--- src/rtl/cube_frame_loader.sv ---
`default_nettype none
// +--------------------------------------------------------------------------+
// | Module      : cube_frame_loader                                          |
// | Description : Parses framed byte-stream packets and writes each payload  |
// |               into the frame RAM, reporting commit or error per packet.  |
// | Revision    : 1.0                                                        |
// +--------------------------------------------------------------------------+
module cube_frame_loader #(
    parameter int FRAME_BYTES = 64,
    parameter int MAX_FRAMES  = 151,
    parameter int TIMEOUT_CYC = 500000
) (
    input  logic        clk,
    input  logic        rst_n,
    input  logic        abort,
    input  logic [7:0]  in_data,
    input  logic        in_valid,
    output logic        in_ready,
    output logic        wr_en,
    output logic [13:0] wr_addr,
    output logic [7:0]  wr_data,
    output logic        frame_done,
    output logic [7:0]  frame_idx_out,
    output logic        err,
    output logic [1:0]  err_code,
    output logic [7:0]  frames_loaded,
    output logic        busy
);

    localparam int            TW           = $clog2(TIMEOUT_CYC + 1);
    localparam logic [7:0]    c_header     = 8'hA5;
    localparam logic [8:0]    c_max_frames = 9'(MAX_FRAMES);
    localparam logic [5:0]    c_last_byte  = 6'(FRAME_BYTES - 1);
    localparam logic [TW-1:0] c_tmo_last   = TW'(TIMEOUT_CYC - 1);
    localparam logic [1:0]    c_err_sum    = 2'b01;
    localparam logic [1:0]    c_err_idx    = 2'b10;
    localparam logic [1:0]    c_err_tmo    = 2'b11;

    typedef enum logic [2:0] {
        S_IDLE     = 3'd0,
        S_GET_IDX  = 3'd1,
        S_GET_DATA = 3'd2,
        S_GET_SUM  = 3'd3,
        S_DONE     = 3'd4
    } state_t;

    state_t        r_state;
    state_t        w_next;
    logic          r_live;
    logic [7:0]    r_idx;
    logic [7:0]    r_sum;
    logic [5:0]    r_cnt;
    logic [TW-1:0] r_tmo;

    logic          w_acc;
    logic          w_in_pkt;
    logic          w_tmo_fire;
    logic          w_done_pulse;
    logic          w_err_pulse;
    logic [1:0]    w_err_code;

    // r_live keeps in_ready low until the first cycle after reset is released
    assign in_ready   = r_live && (r_state != S_DONE);
    assign busy       = (r_state != S_IDLE);
    assign w_acc      = in_valid && in_ready && !abort;
    assign w_in_pkt   = (r_state == S_GET_IDX) || (r_state == S_GET_DATA) ||
                        (r_state == S_GET_SUM);
    assign w_tmo_fire = w_in_pkt && !w_acc && !abort && (r_tmo == c_tmo_last);

    always_comb begin
        w_next       = r_state;
        w_done_pulse = 1'b0;
        w_err_pulse  = 1'b0;
        w_err_code   = 2'b00;
        if (abort) begin
            w_next = S_IDLE;
        end else begin
            case (r_state)
                S_IDLE: begin
                    if (w_acc && (in_data == c_header)) w_next = S_GET_IDX;
                end
                S_GET_IDX: begin
                    if (w_acc) begin
                        if ({1'b0, in_data} >= c_max_frames) begin
                            w_next      = S_IDLE;
                            w_err_pulse = 1'b1;
                            w_err_code  = c_err_idx;
                        end else begin
                            w_next = S_GET_DATA;
                        end
                    end
                end
                S_GET_DATA: begin
                    if (w_acc && (r_cnt == c_last_byte)) w_next = S_GET_SUM;
                end
                S_GET_SUM: begin
                    if (w_acc) begin
                        w_next = S_DONE;
                        if (in_data == r_sum) begin
                            w_done_pulse = 1'b1;
                        end else begin
                            w_err_pulse = 1'b1;
                            w_err_code  = c_err_sum;
                        end
                    end
                end
                S_DONE:  w_next = S_IDLE;
                default: w_next = S_IDLE;
            endcase
            if (w_tmo_fire) begin
                w_next      = S_IDLE;
                w_err_pulse = 1'b1;
                w_err_code  = c_err_tmo;
            end
        end
    end

    always_ff @(posedge clk) begin
        if (!rst_n) begin
            r_state       <= S_IDLE;
            r_live        <= 1'b0;
            r_idx         <= 8'd0;
            r_sum         <= 8'd0;
            r_cnt         <= 6'd0;
            r_tmo         <= '0;
            wr_en         <= 1'b0;
            wr_addr       <= 14'd0;
            wr_data       <= 8'd0;
            frame_done    <= 1'b0;
            frame_idx_out <= 8'd0;
            err           <= 1'b0;
            err_code      <= 2'b00;
            frames_loaded <= 8'd0;
        end else begin
            r_state    <= w_next;
            r_live     <= 1'b1;
            frame_done <= w_done_pulse;
            err        <= w_err_pulse;
            wr_en      <= w_acc && (r_state == S_GET_DATA);

            if (w_err_pulse) err_code <= w_err_code;
            if (w_done_pulse && (frames_loaded != 8'hFF)) frames_loaded <= frames_loaded + 8'd1;
            if (w_acc && (r_state == S_GET_SUM)) frame_idx_out <= r_idx;

            if (abort || !w_in_pkt || w_acc) r_tmo <= '0;
            else                             r_tmo <= r_tmo + TW'(1);

            if (abort) begin
                r_cnt <= 6'd0;
                r_sum <= 8'd0;
            end else if (w_acc && (r_state == S_GET_IDX)) begin
                // Running sum starts at the index byte, which is part of the checksum
                r_idx <= in_data;
                r_sum <= in_data;
                r_cnt <= 6'd0;
            end else if (w_acc && (r_state == S_GET_DATA)) begin
                wr_addr <= {r_idx, r_cnt};
                wr_data <= in_data;
                r_sum   <= r_sum + in_data;
                r_cnt   <= r_cnt + 6'd1;
            end
        end
    end

endmodule
`default_nettype wire

--- config.mk ---
export PLATFORM = ihp-sg13g2
export DESIGN_NAME = cube_frame_loader
export DESIGN_NICKNAME = d
export VERILOG_FILES = /design/src/rtl/cube_frame_loader.sv
export SDC_FILE = /design/constraint.sdc
export NUM_CORES = 1
export LEC_CHECK = 0
export BUFFER_PORTS_ARGS = -buffer_cell sg13g2_buf_2
export CAP_MARGIN = 20
export CELL_PAD_IN_SITES_DETAIL_PLACEMENT = 2
export CELL_PAD_IN_SITES_GLOBAL_PLACEMENT = 2
export CORE_MARGIN = 25
export CORE_UTILIZATION = 30
export DETAILED_ROUTE_END_ITERATION = 16
export MAX_ROUTING_LAYER = Metal4
export PLACE_DENSITY_LB_ADDON = 0.1
export SLEW_MARGIN = 5
export SYNTH_ARGS = -nofsm -noshare
export SYNTH_HDL_FRONTEND = slang
export SYNTH_SLANG_ARGS = --single-unit
--- constraint.sdc ---
create_clock -name clk -period 1.68 [get_ports clk]
set_input_delay 0.084 -clock clk [delete_from_list [all_inputs] [get_ports clk]]
set_output_delay 0.084 -clock clk [all_outputs]
set_load 0.02 [all_outputs]
==> run metrics, run 1 <==
run status=complete, but fails checks; violations in the final reports=fanout limit; FF+latch count, synth=88; CTS clock-pin slew for the worst setup and hold paths=approximately 30 ps; setup violators final=0; portion of netlist area occupied by mux cells=2.417%; part of the total power dissipated in combinational logic=under 10%; Total Wirelength=17950 um; pins over their fanout limit=1; number of distinct library cells after synthesis=35; net switching component of the power=about 0.76 mW; Fillers=1849; count of unresolved DRC violations after routing=0; Worst setup EP type=flip-flop; aggregate global-route resource usage=7.237%; fraction of power spent switching nets=15.00%; IO buf count=56; Die H=approximately 220 um; remaining global-route overflow=0; fraction of final layout cells sized beyond drive strength 1=a little under an eighth; post-synth design cell area=8332 um^2; total number of vias=between 3000 and 4000; Die X=216.7 um; flop-to-flop setup slack=between 150 and 200 ps; portion of total power attributed to the clock network=41.9%; class of the tightest hold or removal check=primary input to flip-flop; average routed wire per standard cell=about 26 um; clock buffer count from CTS=17; critical path class=flip-flop to flip-flop; cell type with the highest occurrence count on the critical path=sg13g2_o21ai_1; Final Hold Vio Count=0; critical path required time=approximately 1900 ps; count of cells along the worst register-to-register path=7; internal power=approximately 4.3 mW; reg-to-reg critical path endpoint=r_sum[6]; crit path buf inv count=0; Slew Limit Fails=0; sequential power share=a little under three fifths; final worst path period need=between 1500 and 2000 ps; max cap viols=0; Die Area=46940 um^2; main area contributors after synthesis=sg13g2_dfrbpq_1 52%, sg13g2_nand2_1 7.5%, sg13g2_a21oi_1 5.3%; post-synthesis average cell area=roughly 17 um^2; count of routing violations after the opening detailed-route iteration=around 120; DRT antenna net count=0; Pre-Repair DR Iteration Count=4; hold path startpoint=in_data[0]; # IOs=57; element type at the critical path start=flip-flop; Worst Path Arrival=around 1700 ps; f_max=about 660 MHz; final cell utilization of the core=a little under two fifths; via count of the first global-routing pass=4212; Antenna diodes=0; deepest clock path buffer count=2; yosys synthesis warning count=1; critical path, cell by cell=a22oi_1, o21ai_1, a221oi_1, nor4_2, o21ai_1, nor3_1, or4_1; nets@finish=~680; post-route clock period utilization=90.31%; Max H-tree Level=4; layout-stage area growth over the synthesis result=22.41%; row cnt=43; top-area cell type share of the netlist area=51.74%; cell type contributing the most total cell area after synthesis=sg13g2_dfrbpq_1; routability congestion estimate=around 0.60; CTS root buffer=sg13g2_buf_8; DR vias/cell=5.373; worst-skew pair later-pin latency=approximately 300 ps; worst-margin pin slew=447.1 ps; maximum vdd ir drop=between 0.01 and 0.015 V; Critical R2R Launch=r_sum[0]; count of mapped cells out of synthesis=~500; core region area=between 20000 and 30000 um^2; basic-gate share of the synthesized area counting and, or, nand and nor cells=a little under a quarter; Post-CTS Resized=0; tap cell count=0; Max-Slew Margin vs Limit=82.17%; Final TNS setup=0 ps; wire length of the first global-routing pass=28400 um; portion of the post-synthesis area used by sequential elements=around 52%; Main synth FF type=sg13g2_dfrbpq_1; CTS tree=done; maximum net fanout on the critical path=5; main combinational cell family by area after synthesis=simple AND/OR/NAND/NOR gates; antenna violations before repair=0; dominant cell by count in the synthesized netlist=sg13g2_dfrbpq_1; clk sink count=between 80 and 90; standby leakage power=1075 nW; worst clock skew on the final layout=3.631 ps; starting utilization of the core area=a little under a third; peak per-stage delay on the critical path=about 270 ps; setup repair after global routing missed its margin=false; critical path's top delay family=compound AO/OA/AOI/OAI gates; Max stage delay cell, worst path=sg13g2_nor4_2; maximum number of pins on one net before global-route repair=17; complex-gate fraction of the synthesized area=9.231%; Commonest cells post-synth=88 x sg13g2_dfrbpq_1, 86 x sg13g2_nand2_1, 55 x sg13g2_nor2_1, 49 x sg13g2_a21oi_1, 25 x sg13g2_xnor2_1; cell depth of the worst min-delay path=3; ratio of total power to cell area=between 400 and 500 nW/um^2; Hold Path Sink=r_sum[0]; area share of xor/xnor cells in the synthesized design=under 10%; Detail Placement HPWL=14260 um
[tightest hold or removal path, delay by kind of cell]
kind	cells	cell delay (ps)
AND/OR/NAND/NOR	1	50
buffers and inverters	1	90
AO/OA/AOI/OAI	1	50
[worst max-delay path by stage]
| stage | start | to | depth (start not counted) |
|---|---|---|---|
| finish | r_sum[0] | r_sum[6] | 7 |
| global route | r_tmo[0] | r_tmo[18] | 7 |
| CTS | r_sum[0] | r_sum[6] | 7 |
| detailed placement | r_sum[0] | r_sum[6] | 7 |
| global placement | r_sum[0] | r_sum[6] | 7 |
| floorplan | r_tmo[1] | r_tmo[18] | 9 |
[stage by stage]
stage                     setup slack (ps)  hold slack [ps]  power [mW]  area [um^2]  instances
after floorplan                      297.7            116.2       2.942         8963        591
after global placement               183.1            245.7       2.962         9331        648
after detailed placement             134.6            247.0       2.964         9331        648
after CTS                            115.0            3.634       5.118        10190        677
after global routing                 55.86            11.03       5.211        10200        678
final                                162.8            14.16       5.067        10200        678
[layout by cell type, fill, tap and decap left out, drive strengths merged, types with 3 or more instances in the layout]
master	Yosys	routed
nor4	9	9
tiehi	1	88
and3	3	3
a21o	5	5
nand2b	9	9
nand3	13	13
nor2b	4	4
a22oi	6	6
xor2	12	12
nand4	8	8
xnor2	25	25
nor2	55	55
and4	4	4
a21oi	50	50
o21ai	12	12
a221oi	5	5
dlygate4sd3	0	4
buf	37	112
mux2	11	11
and2	15	15
or2	4	4
nor3	16	16
inv	18	26
nand3b	4	4
dfrbpq	88	88
nand2	86	86
[power by group through the flow]
stage               Clock (mW)  Combinational, mW  Sequential [mW]
floorplan                    0             0.0795             2.86
global route              2.25              0.124             2.83
global placement             0             0.0998             2.86
CTS                       2.18              0.108             2.84
detailed placement           0              0.101             2.86
finish                    2.12              0.109             2.84
[flip-flops by register name, summed over array words and instances, names as in the netlist, 3 cells and up]
signal         count
wr_addr           14
r_idx              8
r_state            3
r_sum              8
frames_loaded      8
frame_idx_out      8
wr_data            8
r_cnt              6
r_tmo             19
[cell families after synthesis]
logic type / after synthesis
AO/OA/AOI/OAI: 78
XOR/XNOR: 37
buffers and inverters: 55
flip-flops: 88
multiplexers: 11
other: 1
AND/OR/NAND/NOR: 234
[layout make-up]
class	count	area, um^2	area share, %
Clock buffer	17	749.3	7.347
Clock inverter	8	43.55	0.4270
Inverter	18	97.98	0.9607
Multi-Input combinational cell	360	3500	34.32
Sequential cell	88	4311	42.27
Tie cell	88	638.7	6.262
Timing Repair Buffer	99	858.2	8.415
[timing repair]
action | CTS | global route
hold buffers | 4 | 0
endpoints found under the setup margin | 0 | 1
setup buffers | 0 | 1
endpoints found under the hold margin | 7 | 0
[per-layer routing]
metal / routed length (um) / up-vias / global-route usage (%)
Metal1: - / 2004 / -
Metal2: 10020 / 1618 / 12.88
Metal3: 7836 / 21 / 8.483
Metal5: 0 / - / -
Metal4: 95 / 0 / 0
Note: power is estimated with default switching activity, not from simulation.
==> run 2: changes to the inputs <==
--- a/config.mk
+++ b/config.mk
@@ -10,7 +10,7 @@
 export CELL_PAD_IN_SITES_DETAIL_PLACEMENT = 2
 export CELL_PAD_IN_SITES_GLOBAL_PLACEMENT = 2
 export CORE_MARGIN = 25
-export CORE_UTILIZATION = 30
+export CORE_UTILIZATION = 39
 export DETAILED_ROUTE_END_ITERATION = 16
 export MAX_ROUTING_LAYER = Metal4
 export PLACE_DENSITY_LB_ADDON = 0.1
==> run 2 against run 1 <==
  * The run still ends with fanout limit unresolved
  * Fmax rose by 1.3%
  * Design area fell by 0.46%
  * Sequential cell count did not move
  * Clock skew fell by 0.79 ps
  * Clock power barely moved
  * Wire length rose by 0.12%
  * Critical path depth did not move
  * Sequential power barely moved
  * Die area fell by 18%
  * Via count rose by 1.9%
  * Critical endpoint unchanged
  * Largest power group unchanged
==> run metrics, run 2 (synthesis results as in run 1) <==
run status=complete, but fails checks; violations in the final reports=fanout limit; post-place setup slack=150.4 ps; Pre-Repair DR Iteration Count=4; placed cell area=9333 um^2; class of the tightest hold or removal check=primary input to flip-flop; worst-skew pair later-pin latency=about 290 ps; Max-Slew Margin vs Limit=85.19%; final cell utilization of the core=about half; remaining global-route overflow=0; setup violators final=0; total number of vias=3714; Metal4 track demand over resource in global routing=less than 1%; Die X=between 150 and 200 um; fraction of final layout cells sized beyond drive strength 1=a little under an eighth; peak per-stage delay on the critical path=250 ps; worst setup margin=~180 ps; CTS clock-pin slew for the worst setup and hold paths=30 ps; critical path class=flip-flop to flip-flop; layer with the highest usage=Metal2; top library cells by usage in the layout, fill and taps aside=88 x sg13g2_dfrbpq_1, 88 x sg13g2_tiehi, 86 x sg13g2_nand2_1, 58 x sg13g2_buf_2, 55 x sg13g2_nor2_1; post-route clock period utilization=roughly nine tenths; row cnt=38; CTS root buffer=sg13g2_buf_8; maximum number of pins on one net before global-route repair=17; aggregate global-route resource usage=8.818%; setup repair after global routing missed its margin=false; ratio of total power to cell area=498.1 nW/um^2; number of flip-flops under the largest register name=19; Total Wirelength=about 18000 um; worst hold margin=23.44 ps; critical path, cell by cell=a22oi_1, o21ai_1, a221oi_1, nor4_2, o21ai_1, nor3_1, or4_1; clk sink count=between 80 and 90; Max stage delay cell, worst path=sg13g2_nor4_2; deepest clock path buffer count=2; Worst Path Arrival=1680 ps; tap cell count=0; Final TNS setup=0 ps; Slew Limit Fails=0; IO buf count=56; Worst setup EP type=flip-flop; largest registers in the final layout=r_tmo (19), wr_addr (14); Die H=slightly below 200 um; Metal2 Track Usage GR=approximately 17%; Fillers=roughly 1400; Post-CTS Resized=0; element type at the critical path start=flip-flop; Die Area=approximately 38000 um^2; CTS tree=done; Final Hold Vio Count=0; f_max=~670 MHz; critical path required time=approximately 1900 ps; final std cell area, no fill=just over 10000 um^2; nets@finish=approximately 680; GR Metal3 Demand/Resource=under 10%; count of unresolved DRC violations after routing=0; via count of the first global-routing pass=approximately 4200; DR vias/cell=~5.5; worst-margin pin slew=~370 ps; core region area=~21000 um^2; maximum net fanout on the critical path=5; Max H-tree Level=4; standby leakage power=about 700 nW; Detail Placement HPWL=roughly 14000 um; # IOs=57; layout-stage area growth over the synthesis result=21.84%; max cap viols=0; wire length of the first global-routing pass=about 28000 um; average routed wire per standard cell=around 27 um; cell type with the highest occurrence count on the critical path=sg13g2_o21ai_1; worst clock skew on the final layout=~2.8 ps; clock buffer count from CTS=17; DRT antenna net count=0; Antenna diodes=0; count of routing violations after the opening detailed-route iteration=between 100 and 150; antenna violations before repair=0; maximum vdd ir drop=between 0.006 and 0.007 V; final worst path period need=about 1500 ps; pins over their fanout limit=1; routability congestion estimate=roughly 0.60; starting utilization of the core area=around 40%; register with the highest flop count=r_tmo
[run 2: worst paths after layout]
path                                  from          to  slack, ps  depth (start not counted)
worst min register to register  wr_addr[0]  wr_addr[0]        300                          2
worst min-delay path            in_data[3]  wr_data[3]         20                          3
worst max-delay path              r_sum[0]    r_sum[6]        180                          7
worst max register to register    r_sum[0]    r_sum[6]        180                          7
[run 2: through the flow]
| stage | power, mW | instances |
|---|---|---|
| finish | 5.056 | 675 |
| global route | 5.198 | 675 |
| CTS | 5.102 | 674 |
| detailed placement | 2.963 | 648 |
| global placement | 2.960 | 648 |
| floorplan | 2.942 | 591 |
[run 2: worst max-delay path: cells and delay by family, from the launching register on]
family / cells / cell delay, ps
DFF: 1 / 230
and+or+nand+nor: 3 / 510
AOI/OAI and AO/OA: 4 / 640
[run 2: timing repair]
action                                  in CTS  in global routing
setup buffers                                0                  1
endpoints found under the setup margin       0                  1
hold buffers                                 1                  0
hold endpoints to repair                     1                  0
[run 2: power breakdown]
group / switching, mW / internal (mW)
Sequential: 0.000315 / 2.84
Combinational: 0.0793 / 0.0270
Clock: 0.675 / 1.44
[run 2: cell type report]
cell class | count | area (um^2) | area share, %
Clock buffer | 17 | 749.3 | 7.382
Clock inverter | 8 | 43.55 | 0.4290
Inverter | 18 | 97.98 | 0.9651
Multi-Input combinational cell | 360 | 3500 | 34.48
Sequential cell | 88 | 4311 | 42.47
Tie cell | 88 | 638.7 | 6.291
Timing Repair Buffer | 96 | 811.0 | 7.989
[run 2: metal layers]
| metal | vias to the layer above | routed length (um) | part of all wire (%) |
|---|---|---|---|
| Metal5 | - | 0 | 0 |
| Metal2 | 1693 | 10460 | 58 |
| Metal1 | 1998 | - | - |
| Metal3 | 23 | 7391 | 41 |
| Metal4 | 0 | 123 | 0.68 |
